## config.mk

```make
export PLATFORM = ihp-sg13g2
export DESIGN_NAME = booth_multiplier_param
export DESIGN_NICKNAME = d
export VERILOG_FILES = /design/src/rtl/booth_multiplier_param.sv
export SDC_FILE = /design/constraint.sdc
export NUM_CORES = 1
export LEC_CHECK = 0
export ABC_AREA = 0
export CAP_MARGIN = 20
export CELL_PAD_IN_SITES_DETAIL_PLACEMENT = 1
export CELL_PAD_IN_SITES_GLOBAL_PLACEMENT = 1
export CORE_UTILIZATION = 35
export CTS_CLUSTER_DIAMETER = 100
export DETAILED_ROUTE_END_ITERATION = 10
export DONT_BUFFER_PORTS = 1
export HOLD_SLACK_MARGIN = 0.15
export PLACE_DENSITY_LB_ADDON = 0.1
export SLEW_MARGIN = 5
export SYNTH_ARGS = -nofsm -noshare
export SYNTH_HDL_FRONTEND = slang
export SYNTH_SLANG_ARGS = --single-unit
```

## constraint.sdc

```tcl
create_clock -name clk_fast -period 2.05 [get_ports clk_fast]
set_clock_uncertainty 0.15 [all_clocks]
set_input_delay 0.1025 -clock clk_fast [delete_from_list [all_inputs] [get_ports clk_fast]]
set_output_delay 0.1025 -clock clk_fast [all_outputs]
set_load 0.05 [all_outputs]
```

## src/rtl/booth_multiplier_param.sv

```systemverilog
// Sequential radix-2 Booth multiplier: one Booth step per cycle, WIDTH+1 cycles per product.
// While busy, load is ignored and the inputs are not sampled; done pulses once per completed product.
module booth_multiplier_param #(
  parameter int WIDTH = 6,
  parameter int CNT_W = $clog2(WIDTH + 2)
) (
  input  logic                 clk_fast,
  input  logic                 rst,
  input  logic                 load,
  input  logic                 signed_mode,
  input  logic [WIDTH-1:0]     m,
  input  logic [WIDTH-1:0]     r,
  output logic                 busy,
  output logic                 done,
  output logic [2*WIDTH-1:0]   product
);

  localparam int E = WIDTH + 1;

  typedef enum logic {
    IDLE = 1'b0,
    RUN  = 1'b1
  } state_t;

  state_t               state_q, state_d;
  logic [E-1:0]         a_q, a_d;
  logic [E-1:0]         q_q, q_d;
  logic                 q1_q, q1_d;
  logic [E-1:0]         m_q, m_d;
  logic [CNT_W-1:0]     cnt_q, cnt_d;
  logic                 done_q, done_d;
  logic [2*WIDTH-1:0]   product_q, product_d;

  logic [E-1:0]         sum;
  logic [E-1:0]         a_n;
  logic [E-1:0]         q_n;

  // One Booth step: conditional add/subtract, then arithmetic shift of {A,Q,q_1}.
  always_comb begin
    sum = a_q;
    unique case ({q_q[0], q1_q})
      2'b01:   sum = a_q + m_q;
      2'b10:   sum = a_q - m_q;
      default: sum = a_q;
    endcase
    a_n = {sum[E-1], sum[E-1:1]};
    q_n = {sum[0], q_q[E-1:1]};
  end

  always_comb begin
    state_d   = state_q;
    a_d       = a_q;
    q_d       = q_q;
    q1_d      = q1_q;
    m_d       = m_q;
    cnt_d     = cnt_q;
    done_d    = 1'b0;
    product_d = product_q;

    unique case (state_q)
      IDLE: begin
        if (load) begin
          // Extending by one bit lets signed and unsigned share the same iteration.
          m_d     = {signed_mode & m[WIDTH-1], m};
          q_d     = {signed_mode & r[WIDTH-1], r};
          a_d     = '0;
          q1_d    = 1'b0;
          cnt_d   = CNT_W'(E);
          state_d = RUN;
        end
      end
      RUN: begin
        a_d   = a_n;
        q_d   = q_n;
        q1_d  = q_q[0];
        cnt_d = cnt_q - CNT_W'(1);
        if (cnt_q == CNT_W'(1)) begin
          product_d = {a_n[E-3:0], q_n};
          done_d    = 1'b1;
          state_d   = IDLE;
        end
      end
      default: state_d = IDLE;
    endcase
  end

  always_ff @(posedge clk_fast) begin
    if (!rst) begin
      state_q   <= IDLE;
      a_q       <= '0;
      q_q       <= '0;
      q1_q      <= 1'b0;
      m_q       <= '0;
      cnt_q     <= '0;
      done_q    <= 1'b0;
      product_q <= '0;
    end else begin
      state_q   <= state_d;
      a_q       <= a_d;
      q_q       <= q_d;
      q1_q      <= q1_d;
      m_q       <= m_d;
      cnt_q     <= cnt_d;
      done_q    <= done_d;
      product_q <= product_d;
    end
  end

  assign busy    = (state_q == RUN);
  assign done    = done_q;
  assign product = product_q;

endmodule

```

== After elaboration in Yosys (flattened, before gate mapping) ==
Cells that the tools add are included.

* Output and inout port bits: 14
* Logic and storage cells: 34
* Register bits: 39

* Multiplexer cells: 13
* Bitwise logic cells: 3
* Reductions and logical operators: 3
* Equality and inequality tests: 4
* $add $sub $neg: 3

{| class="wikitable"
|+ Operators with widths
! operator !! number
|-
| 7-bit case mux with 2 select lines || 3
|-
| 7-bit 2-to-1 mux || 2
|-
| 7-bit adder || 1
|-
| 7-bit subtractor || 1
|-
| 3-bit case mux with 2 select lines || 1
|-
| 2-bit AND reduction || 3
|-
| 1-bit 2-to-1 mux || 4
|-
| 1-bit case mux with 2 select lines || 2
|-
| 3-bit by 1-bit equality test with 1-bit output, second input constant || 1
|-
| 3-bit 2-to-1 mux || 1
|-
| 3-bit by 1-bit subtractor with 3-bit output, second input constant || 1
|-
| 1-bit AND || 2
|-
| 2-bit by 1-bit equality test with 1-bit output, second input constant || 1
|-
| 2-bit equality test, second input constant || 1
|-
| 2-bit != test, second input constant || 1
|-
| 1-bit inverter || 1
|}

== Longest topological paths before layout ==
Gate-level depths: netlist (run 1).

* Depth in word-level cells: 3
* Gate-level depth with buffers: 10
* Mapped depth without buffers: 9

== Worst setup path after synthesis (run 1) ==
No wires, ideal clock.

* Path type: register to register
* Start point: register q_q[0]
* End point: register product_q[11] (netlist: product[11])
* Period minus slack after synthesis: 1,681 ps
* Required time: 1,776 ps
* Cell stages (with the launch flop): 10
* Arrival: 1,407 ps
* Setup slack: 369 ps
* Path through: dfrbpq_1 nor2b_2 nor2_1 xnor2_1 or2_2 nand4_1 mux2_1 nor4_2 xor2_1 a21oi_1

* Longest elaborated chain between the ends: 2
* Elaborated cells between the ends (all ways): 3

{| class="wikitable"
|+ RTL lines
! element !! RTL line !! source
|-
| start: declaration || 27 || <nowiki>logic [E-1:0] q_q, q_d;</nowiki>
|-
| start signal: assignment || 100 || <nowiki>q_q <= q_d;</nowiki>
|-
| 2-bit equality test or 2-bit by 1-bit equality test with 1-bit output (tied branches) || 41 || <nowiki>unique case ({q_q[0], q1_q})</nowiki>
|-
| 7-bit case mux with 2 select lines * || 41 ||
|-
| end signal: assignment || 105 || <nowiki>product_q <= product_d;</nowiki>
|-
| end: declaration || 32 || <nowiki>logic [2*WIDTH-1:0] product_q, product_d;</nowiki>
|}

Every way passes the cells marked *; elsewhere a longest branch is shown, timed or not.
A chain may end at the register's enable or synchronous reset.

== Worst setup path in the final report (run 1) ==
* Start point: register q_q[0]
* End point: register a_q[4]

* Longest elaborated chain between the ends: 3
* Elaborated cells between the ends (all ways): 4

{| class="wikitable"
|+ RTL lines
! element !! RTL line !! source
|-
| 2-bit equality test or 2-bit by 1-bit equality test with 1-bit output (tied branches) || 41 ||
|-
| 7-bit case mux with 2 select lines * || 41 ||
|-
| 7-bit case mux with 2 select lines * || 60 || <nowiki>unique case (state_q)</nowiki>
|-
| end signal: assignment || 90 || <nowiki>a_q <= '0;</nowiki>
|-
| end signal: assignment || 99 || <nowiki>a_q <= a_d;</nowiki>
|-
| end: declaration || 26 || <nowiki>logic [E-1:0] a_q, a_d;</nowiki>
|}

Marks and branches as above.

==> metrics.md, run 1 <==
| Metric | Value |
|---|---|
| Largest family of logic cells by synthesized area | `simple AND/OR/NAND/NOR gates` |
| Clock-pin slew of the registers on the worst-case setup and hold paths | `around 0.050 ns` |
| Final worst-path cycle share | `93.2%` |
| Flop-to-flop setup slack | `0.14 ns` |
| Worst Path Arrival | `1.87 ns` |
| Average cell area after synthesis | `~15 µm²` |
| Endpoint kind of the worst setup timing path | `flip-flop` |
| Slew headroom | `between 80 and 90%` |
| Ratio of cells with drive above 1 in the final layout | `5.43%` |
| Std-Cell Rows | `28` |
| Proportion of synthesized chip area in sequential cells | `45.4%` |
| Clock insertion delay at the later pin of the skew report | `0.23 ns` |
| Number of instances on the worst hold path | `2` |
| Place WS | `0.156 ns` |
| Worst path cell trace | `nor2b_2 > a21oi_2 > a22oi_1 > a21o_2 > nand4_1 > buf_1 > nor4_1 > nor4_2 > or4_1 > nand3_1` |
| Number of resized instances in the post-cts repair step | `0` |
| Post-synthesis compound-gate area fraction | `15.7%` |
| Count of antenna diodes in the layout | `0` |
| Number of tap instances | `0` |
| Chip width | `143 µm` |
| Worst r2r path cells | `10` |
| Crit Path Max Fanout | `7` |
| Worst Setup Start Kind | `flip-flop` |
| Total number of vias | `1970` |
| Post-route minimum period | `1.91 ns` |
| DPL Wire Length | `5880 µm` |
| Clock root cell | `sg13g2_buf_4` |
| Xor and xnor area share after synthesis | `around 5.3%` |
| Final setup violation count | `0` |
| Number of vias per cell | `between 5 and 6` |
| Dominant delay contributor by cell family on the critical path | `simple AND/OR/NAND/NOR gates` |
| Final total power | `1650 µW` |
| Number of cells in the design after placement | `316` |
| Via count of the first global-routing pass | `2076` |
| I/O Buffers | `0` |
| Number of synthesis warnings | `1` |
| Count of boundary I/O pins | `30` |
| Antenna violations before repair | `0` |
| Pins over their fanout limit | `0` |
| Cell type of the slowest stage on the worst timing path | `sg13g2_dfrbpq_1` |
| Number of nets in the layout | `about 370` |
| Number of remaining DRC errors | `0` |
| RSZ-0062 raised after global routing | `no` |
| Final Max Tran Viols | `0` |
| Die extent in y | `143 µm` |
| Min-delay src | `m_q[4]` |
| Outcome | `finished, final reports clean` |
| Placer Congestion | `0.472` |
| Post-route insts no fill | `350` |
| Floorplan die area | `slightly above 20000 µm²` |
| Highest ir drop seen on vdd | `roughly 3600 µV` |
| Netlist area before placement | `4100 µm²` |
| Fin. Hold Viols | `0` |
| Largest incremental delay on the critical path | `0.24 ns` |
| Required time at the endpoint of the critical path | `2.01 ns` |
| CP bufs+invs | `1` |
| Clock tree from TritonCTS | `done` |
| Post-route setup TNS | `0 ns` |
| Signed area change from the synthesized netlist to the final layout | `16.7%` |
| Reg-to-Reg Start | `q_q[0]` |
| Final wirelength | `7990 µm` |
| Worst Max-Slew Pin Slew | `0.375 ns` |
| Maximum operating frequency | `524 MHz` |
| Max-capacitance violation count | `0` |
| Htree depth | `3` |
| Number of buffers inserted during clock tree synthesis | `9` |
| Total power per unit cell area | `roughly 340 nW/µm²` |
| Total routing resource utilization after global routing | `5.56%` |
| Detailed Routing Iterations Pass 1 | `4` |
| Final worst setup slack | `roughly 0.14 ns` |
| End point of the worst hold path | `m_q[4]` |
| Placeable core region | `roughly 11000 µm²` |
| LEAKAGE | `0.399 µW` |
| GR Overflow Total | `0` |
| Commonest non-fill, non-tap cells in the layout | `sg13g2_a21oi_1 (41), sg13g2_dfrbpq_1 (38), sg13g2_tiehi (38), sg13g2_nand2_1 (30), sg13g2_nor2_1 (27)` |
| FF-to-FF End | `a_q[4]` |
| Maximum clock insertion buffer count | `2` |
| HP Class | `flip-flop to flip-flop` |
| Routed length per instance | `22.8 µm` |
| CTS sink count | `38` |
| Fraction of synthesized area in multiplexers | `less than 1%` |
| Initial core utilization | `a little over a third` |
| First-pass GRT wire length | `12800 µm` |
| Number of distinct standard cells referenced by the synthesized netlist | `35` |
| Crit Path Class | `flip-flop to flip-flop` |
| Simple-gate portion of the synthesized area | `about 28%` |
| Count of antenna-violating nets left after detailed routing | `0` |
| Number of fillers in the final layout | `836` |
| Maximum number of pins on one net before global-route repair | `25` |
| Post-synthesis cell count | `between 200 and 300` |
| Most common library cell in the layout ignoring fill and taps | `sg13g2_a21oi_1` |
| Post-synthesis register bit count | `38` |
| DRC marker count from the first detailed-route iteration | `82` |
==> cells by family (layout without fill, tap and decap cells) <==
family                    Yosys count  in the layout
muxes                               1              1
other                               1             38
xor gates and xnor gates           15             15
and+or+nand+nor                   128            128
AOI/OAI and AO/OA                  68             68
buffers and inverters              25             62
DFF                                38             38
==> timing repair <==
item	in CTS	in global routing
hold buffers	15	0
setup buffers	0	3
endpoints found under the setup margin	0	3
hold endpoints to repair	31	0
==> layer usage <==
| metal | track usage (%) | routed length (µm) | vias to the layer above | part of all wire (%) |
|---|---|---|---|---|
| Metal4 | 0 | 4 | 0 | 0.050 |
| Metal2 | 14.2 | 4420 | 887 | 55 |
| Metal5 | 0 | 0 | - | 0 |
| Metal1 | - | - | 1081 | - |
| Metal3 | 8.63 | 3570 | 2 | 45 |
==> sequential cells by signal, summed over array words and instances (netlist names) <==
name	flops
product	12
m_q	7
q_q	7
a_q	6
cnt_q	3
busy	1
done	1
q1_q	1
==> cells in the mapped netlist <==
cell type	n	area [µm²]
sg13g2_a21oi_1	41	372
sg13g2_dfrbpq_1	38	1860
sg13g2_nand2_1	30	218
sg13g2_nor2_1	27	196
sg13g2_nand2b_1	23	209
sg13g2_o21ai_1	19	172
sg13g2_xnor2_1	12	174
sg13g2_nand3_1	11	99.8
sg13g2_buf_1	10	72.6
sg13g2_inv_1	10	54.4
sg13g2_nor3_1	9	81.6
sg13g2_a22oi_1	4	43.4
sg13g2_nor2b_1	4	36.3
sg13g2_and2_1	3	27.2
sg13g2_nand3b_1	3	38.1
sg13g2_nand4_1	3	32.7
sg13g2_xor2_1	3	43.5
sg13g2_a21o_2	2	29.0
sg13g2_and4_1	2	29.0
sg13g2_buf_4	2	29.0
sg13g2_buf_8	2	47.2
sg13g2_nor4_1	2	21.8
sg13g2_nor4_2	2	43.5
sg13g2_or2_2	2	21.8
sg13g2_or4_1	2	29.0
sg13g2_a21o_1	1	12.7
sg13g2_a21oi_2	1	14.5
sg13g2_and3_1	1	12.7
sg13g2_buf_2	1	9.07
sg13g2_mux2_1	1	18.1
sg13g2_nand2_2	1	10.9
sg13g2_nand2b_2	1	14.5
sg13g2_nor2b_2	1	12.7
sg13g2_or2_1	1	9.07
sg13g2_tiehi	1	7.26
==> through the flow <==
stage                     util (%)  hold slack (ns)  instance area, µm²
after floorplan                  -           0.0583                4370
after global placement        38.0           0.0480                4350
after detailed placement      38.0           0.0492                4350
after CTS                     41.4            0.166                4730
after global routing          41.9            0.180                4790
final                         41.9            0.161                4790
==> layout make-up <==
cell class / instances / area [µm²] / share of cell area [%]
clock buffers: 9 / 131 / 2.73
clock inverters: 2 / 10.9 / 0.227
tie cells: 38 / 276 / 5.76
inverters: 10 / 54.4 / 1.14
repair buffers: 41 / 434 / 9.05
flip-flops and latches: 38 / 1860 / 38.9
multi-input cells: 212 / 2020 / 42.2
==> worst register-to-register path: cells and delay by family (launching register included) <==
| family | cells | stage delay [ns] |
|---|---|---|
| AOI/OAI and AO/OA | 3 | 0.35 |
| buffers and inverters | 1 | 0.12 |
| DFF | 1 | 0.24 |
| and+or+nand+nor | 6 | 0.93 |
==> worst max path at each step <==
stage,slack (ns),endpoint,cells past startpoint,startpoint
2_1_floorplan,0.37,product[11],9,q_q[0]
3_3_place_gp,0.22,a_q[3],9,q_q[0]
3_5_place_dp,0.16,a_q[3],9,q_q[0]
4_1_cts,0.14,a_q[3],9,q_q[0]
5_1_grt,0.001,a_q[4],9,q_q[0]
6_report,0.14,a_q[4],10,q_q[0]
==> report_power, final <==
part / total [µW] / switching [µW] / internal, µW
clock network: 346 / 182 / 164
registers: 1070 / 27.7 / 1040
logic: 235 / 132 / 102
total: 1650 / 342 / 1300
No activity file was read; power rests on OpenSTA's default activity.
==> run 2: changes to the inputs <==
CTS_BUF_LIST = sg13g2_buf_8 sg13g2_buf_16   (was not set)
clock period = 1.68 ns   (was 2.05 ns; I/O delays follow)
==> run 2 against run 1 <==
Against the previous run: the run now ends with setup timing unresolved; register-to-register slack lost 0.16 ns; worst hold slack worse by 0.0016 ns; setup slack worse by 0.16 ns; sequential share of layout area is 2.3 points lower; count of clock-buffer cells in the layout is the same; die area did not move; design area is 6.6% higher; clock power increased by 87%; flip-flop and latch count is the same; routed wire length up 1.2%.
==> metrics.md, run 2 (synthesis gave the netlist of run 1 again) <==
| Metric | Value |
|---|---|
| Largest incremental delay on the critical path | `0.19 ns` |
| Pins over their fanout limit | `0` |
| Metal3 wire len | `3480 µm` |
| Number of nets in the layout | `392` |
| Initial core utilization | `35.9%` |
| Cell type of the slowest stage on the worst timing path | `sg13g2_nand4_1` |
| Post-route minimum period | `1.69 ns` |
| Violated checks | `setup timing` |
| Total routing resource utilization after global routing | `5.77%` |
| Fin. Hold Viols | `0` |
| Maximum clock insertion buffer count | `2` |
| Final worst setup slack | `-0.0150 ns` |
| Number of fillers in the final layout | `847` |
| Via count of the first global-routing pass | `2184` |
| Worst Max-Slew Pin Slew | `approximately 0.25 ns` |
| Worst path cell trace | `nor2b_2 > a21oi_2 > a22oi_1 > a21o_2 > nand4_1 > mux2_1 > nor4_2 > xor2_1 > a21oi_1` |
| DPL Wire Length | `5990 µm` |
| HP Class | `flip-flop to flip-flop` |
| Std-Cell Rows | `28` |
| Dominant delay contributor by cell family on the critical path | `simple AND/OR/NAND/NOR gates` |
| Highest ir drop seen on vdd | `approximately 9500 µV` |
| Flop-to-flop setup slack | `-0.01 ns` |
| Commonest non-fill, non-tap cells in the layout | `sg13g2_buf_1 (43), sg13g2_a21oi_1 (41), sg13g2_tiehi (38), sg13g2_dfrbpq_1 (35), sg13g2_nand2_1 (30)` |
| Ratio of cells with drive above 1 in the final layout | `9.31%` |
| Most common library cell in the layout ignoring fill and taps | `sg13g2_buf_1` |
| Clock tree from TritonCTS | `done` |
| Final Max Tran Viols | `0` |
| Number of tap instances | `0` |
| RSZ-0062 raised after global routing | `yes` |
| Count of antenna-violating nets left after detailed routing | `0` |
| Chip width | `143 µm` |
| Metal3 Use GR | `under 10%` |
| DRC marker count from the first detailed-route iteration | `76` |
| First-pass GRT wire length | `13200 µm` |
| Antenna violations before repair | `0` |
| Routed length per instance | `approximately 22 µm` |
| Worst Setup Start Kind | `flip-flop` |
| Crit Path Max Fanout | `4` |
| Signed area change from the synthesized netlist to the final layout | `24.4%` |
| Max-capacitance violation count | `0` |
| Worst Path Arrival | `around 1.6 ns` |
| Clock root cell | `sg13g2_buf_8` |
| Number of cells in the design after placement | `between 300 and 400` |
| Final worst-path cycle share | `101%` |
| I/O Buffers | `0` |
| Placer Congestion | `0.472` |
| CP bufs+invs | `0` |
| Placeable core region | `approximately 11000 µm²` |
| Number of remaining DRC errors | `0` |
| Maximum number of pins on one net before global-route repair | `25` |
| Clock insertion delay at the later pin of the skew report | `0.17 ns` |
| Number of buffers inserted during clock tree synthesis | `9` |
| Htree depth | `3` |
| Final setup violation count | `2` |
| Floorplan die area | `20500 µm²` |
| CTS sink count | `38` |
| Global routing Metal2 resource utilization | `15.0%` |
| Required time at the endpoint of the critical path | `roughly 1.6 ns` |
| Metal4 Wirelength | `46 µm` |
| Flip-flop count of the largest register after layout | `12` |
| Count of boundary I/O pins | `30` |
| Final wirelength | `8090 µm` |
| GR peak layer | `Metal2` |
| Crit Path Class | `flip-flop to flip-flop` |
| Maximum operating frequency | `590 MHz` |
| GR Overflow Total | `0` |
| Fraction of Metal4 tracks used by global routing | `0%` |
| Clock-pin slew of the registers on the worst-case setup and hold paths | `0.03 ns` |
| Die extent in y | `between 100 and 150 µm` |
| Endpoint kind of the worst setup timing path | `flip-flop` |
| Slew headroom | `between 90% and 100%` |
| Outcome | `complete, but fails checks` |
| Count of antenna diodes in the layout | `0` |
| Post-route insts no fill | `376` |
| Total power per unit cell area | `445 nW/µm²` |
| Total number of vias | `2049` |
| Number of vias per cell | `5.45` |
| Detailed Routing Iterations Pass 1 | `4` |
| Share of the core filled with cells | `44.7%` |
| Place WS | `-0.0557 ns` |
| LEAKAGE | `roughly 0.38 µW` |
| Routed length on Metal2 | `4560 µm` |
==> run 2: cell type report <==
type                            count  area, µm²  area share (%)
Clock inverter                      2       10.9           0.213
Sequential cell                    38       1870            36.6
Clock buffer                        9        212            4.16
Tie cell                           38        276            5.40
Inverter                           10       56.2            1.10
Multi-Input combinational cell    212       2040            40.0
Timing Repair Buffer               67        639            12.5
==> run 2: worst paths after layout <==
kind                             start          end  cells after the start
worst max-delay path            q_q[0]  product[11]                      9
worst min-delay path            m_q[4]       m_q[4]                      2
worst max register to register  q_q[0]  product[11]                      9
worst min register to register  m_q[4]       m_q[4]                      2
==> run 2: worst register-to-register path: cells and delay by family (launching register included) <==
family,cells,stage delay (ns)
multiplexers,1,0.18
AND/OR/NAND/NOR,3,0.52
flip-flops,1,0.18
AO/OA/AOI/OAI,4,0.40
XOR/XNOR,1,0.15
==> run 2: where the power goes <==
group          switching, µW  internal [µW]  total [µW]
registers               32.3           1270        1310
clock network            249            396         646
logic                    173            149         322
==> run 2: through the flow <==
step,power (µW),cell area [µm²],hold WS (ns),TNS [ns]
3_3_place_gp,1580,4520,0.0299,-0.0354
3_5_place_dp,1590,4520,0.0317,-0.165
6_report,2270,5110,0.159,-0.0194
2_1_floorplan,1520,4370,0.0398,-0.000873
5_1_grt,2380,5110,0.187,-0.595
4_1_cts,2290,5030,0.168,-0.0469
==> run 2: layer usage <==
layer / vias to the layer above / share of wire [%]
Metal1: 1127 / -
Metal2: 904 / 56
Metal3: 16 / 43
Metal4: 2 / 0.57
Metal5: - / 0.012
==> run 2: timing repair <==
action,CTS,global route
gates resized for setup,7,4
setup buffers,2,4
hold buffers,15,0
endpoints found under the hold margin,35,0
endpoints found under the setup margin,4,13
pin swaps,11,11
==> run 3: changes to the inputs <==
MAX_ROUTING_LAYER = Metal4   (was not set)
==> run 3 against run 2 <==
Against the previous run: sequential share of layout area stayed put; critical path depth did not move; critical path type unchanged; combinational power barely moved; core utilization did not move; register-to-register slack about the same; clock power barely moved; via count is 1.1% lower; maximum frequency shrank 0.12%; the run still ends with setup timing unresolved; sequential power is essentially flat; first-iteration DRC count fell by 1.3%.
==> metrics.md, run 3 (synthesis gave the netlist of run 1 again) <==
| Metric | Value |
|---|---|
| DRC marker count from the first detailed-route iteration | `75` |
| Total routing resource utilization after global routing | `8.02%` |
| Worst path cell trace | `nor2b_2 > a21oi_2 > a22oi_1 > a21o_2 > nand4_1 > mux2_1 > nor4_2 > xor2_1 > a21oi_1` |
| Worst r2r path cells | `9` |
| Chip width | `143 µm` |
| Flip-flop count of the largest register after layout | `12` |
| Endpoint kind of the worst setup timing path | `flip-flop` |
| Flop-to-flop setup slack | `-0.02 ns` |
| Slew headroom | `90.1%` |
| Number of vias per cell | `between 5 and 6` |
| Gate power share | `14.2%` |
| Clock-pin slew of the registers on the worst-case setup and hold paths | `0.03 ns` |
| Fin. Hold Viols | `0` |
| Commonest non-fill, non-tap cells in the layout | `sg13g2_buf_1 (43), sg13g2_a21oi_1 (41), sg13g2_tiehi (38), sg13g2_dfrbpq_1 (35), sg13g2_nand2_1 (30)` |
| Net switching power | `453 µW` |
| Htree depth | `3` |
| Most common library cell in the layout ignoring fill and taps | `sg13g2_buf_1` |
| Std-Cell Rows | `28` |
| Pins over their fanout limit | `0` |
| Highest ir drop seen on vdd | `9580 µV` |
| GR Overflow Total | `0` |
| CTS sink count | `38` |
| Reg-to-Reg Start | `q_q[0]` |
| Clock root cell | `sg13g2_buf_8` |
| Max-capacitance violation count | `0` |
| HP Class | `flip-flop to flip-flop` |
| Violated checks | `setup timing` |
| Detailed Routing Iterations Pass 1 | `4` |
| Die extent in y | `143 µm` |
| Total power per unit cell area | `445 nW/µm²` |
| Largest incremental delay on the critical path | `~0.19 ns` |
| LEAKAGE | `0.381 µW` |
| Sequential cell area | `1870 µm²` |
| Maximum operating frequency | `589 MHz` |
| Total number of vias | `roughly 2k` |
| Crit Path Class | `flip-flop to flip-flop` |
| Clock insertion delay at the later pin of the skew report | `0.17 ns` |
| Maximum number of pins on one net before global-route repair | `25` |
| Initial core utilization | `35.9%` |
| Floorplan die area | `about 21000 µm²` |
| Final worst-path cycle share | `101%` |
| Via count of the first global-routing pass | `2199` |
| Number of tap instances | `0` |
| Antenna violations before repair | `0` |
| Min-delay src | `m_q[4]` |
| Final Max Tran Viols | `0` |
| Clock tree from TritonCTS | `done` |
| Post-route setup TNS | `-0.0207 ns` |
| Sequential share of power | `57.5%` |
| Final setup violation count | `2` |
| Final worst setup slack | `-0.0169 ns` |
| Worst hold slack | `roughly 0.16 ns` |
| Routed length per instance | `~22 µm` |
| Worst Setup Start Kind | `flip-flop` |
| Footprint of the multi-input gates | `2040 µm²` |
| FF-to-FF End | `product[11]` |
| Count of antenna diodes in the layout | `0` |
| Signed area change from the synthesized netlist to the final layout | `24.4%` |
| Number of buffers inserted during clock tree synthesis | `9` |
| Placeable core region | `11400 µm²` |
| Worst Path Arrival | `1.59 ns` |
| Post-route minimum period | `1.70 ns` |
| First-pass GRT wire length | `13300 µm` |
| RSZ-0062 raised after global routing | `yes` |
| Clock network power share | `28.4%` |
| Dominant delay contributor by cell family on the critical path | `simple AND/OR/NAND/NOR gates` |
| Final wirelength | `8100 µm` |
| CP bufs+invs | `0` |
| Cell type of the slowest stage on the worst timing path | `sg13g2_nand4_1` |
| Pint | `1820 µW` |
| I/O Buffers | `0` |
| Outcome | `complete, but fails checks` |
| Maximum clock insertion buffer count | `2` |
| Count of boundary I/O pins | `30` |
| Count of antenna-violating nets left after detailed routing | `0` |
| Number of fillers in the final layout | `~850` |
| Worst Max-Slew Pin Slew | `0.249 ns` |
| Number of remaining DRC errors | `0` |
| Switching share of power | `19.9%` |
| Placer Congestion | `0.583` |
| End point of the worst hold path | `m_q[4]` |
| Number of instances on the worst hold path | `2` |
| Required time at the endpoint of the critical path | `1.58 ns` |
| Number of nets in the layout | `~390` |
| Ratio of cells with drive above 1 in the final layout | `9.31%` |
| Crit Path Max Fanout | `4` |
| DPL Wire Length | `5990 µm` |
## run 3: timing repair
action                                 4_1_cts  5_1_grt
pin swaps                                   11       11
resized for setup                            7        4
setup buffers                                2        4
setup endpoints to repair                    4       13
hold buffers                                15        0
endpoints found under the hold margin       35        0
## run 3: power by group through the flow
stage	Combinational, µW	Clock (µW)	Sequential [µW]
floorplan	209	0	1310
global placement	268	0	1320
detailed placement	271	0	1320
CTS	312	667	1310
global route	364	704	1310
finish	322	644	1310
## run 3: final cells by class
| class | instances | area share [%] |
|---|---|---|
| clock inverters | 2 | 0.213 |
| flip-flops and latches | 38 | 36.6 |
| multi-input cells | 212 | 40.0 |
| inverters | 10 | 1.10 |
| repair buffers | 67 | 12.5 |
| clock buffers | 9 | 4.16 |
| tie cells | 38 | 5.40 |
## run 3: per-layer routing
layer   global-route usage (%)  wire (µm)  vias to the layer above
Metal1                       -          -                     1126
Metal2                    15.1       4520                      883
Metal3                    8.74       3490                       17
Metal4                       0         91                        0
Metal5                       -          0                        -
## run 3: worst max-delay path by stage
stage               cells past startpoint  slack [ns]   start          end
CTS                                     9       -0.03  q_q[0]  product[11]
floorplan                               9     -0.0009  q_q[0]  product[11]
global route                            9       -0.17  q_q[0]  product[11]
finish                                  9       -0.02  q_q[0]  product[11]
detailed placement                     10       -0.06  q_q[0]       a_q[4]
global placement                       10       -0.02  m_q[1]  product[10]
## run 3: worst reg2reg max path, delay by kind of cell, from the launching register on
kind            cells  stage delay, ns
xor+xnor            1            0.15
simple gates        3            0.52
mux                 1            0.18
compound gates      4            0.40
flops               1            0.18
## run 3: through the flow
step | total power, µW | setup WS (ns) | utilization (%) | instance area, µm² | std cells
floorplan | 1520 | -0.000873 | - | 4370 | 313
global route | 2380 | -0.167 | 44.7 | 5110 | 376
detailed placement | 1590 | -0.0557 | 39.5 | 4520 | 339
finish | 2270 | -0.0169 | 44.7 | 5110 | 376
global placement | 1580 | -0.0197 | 39.5 | 4520 | 339
CTS | 2290 | -0.0255 | 44.0 | 5030 | 367
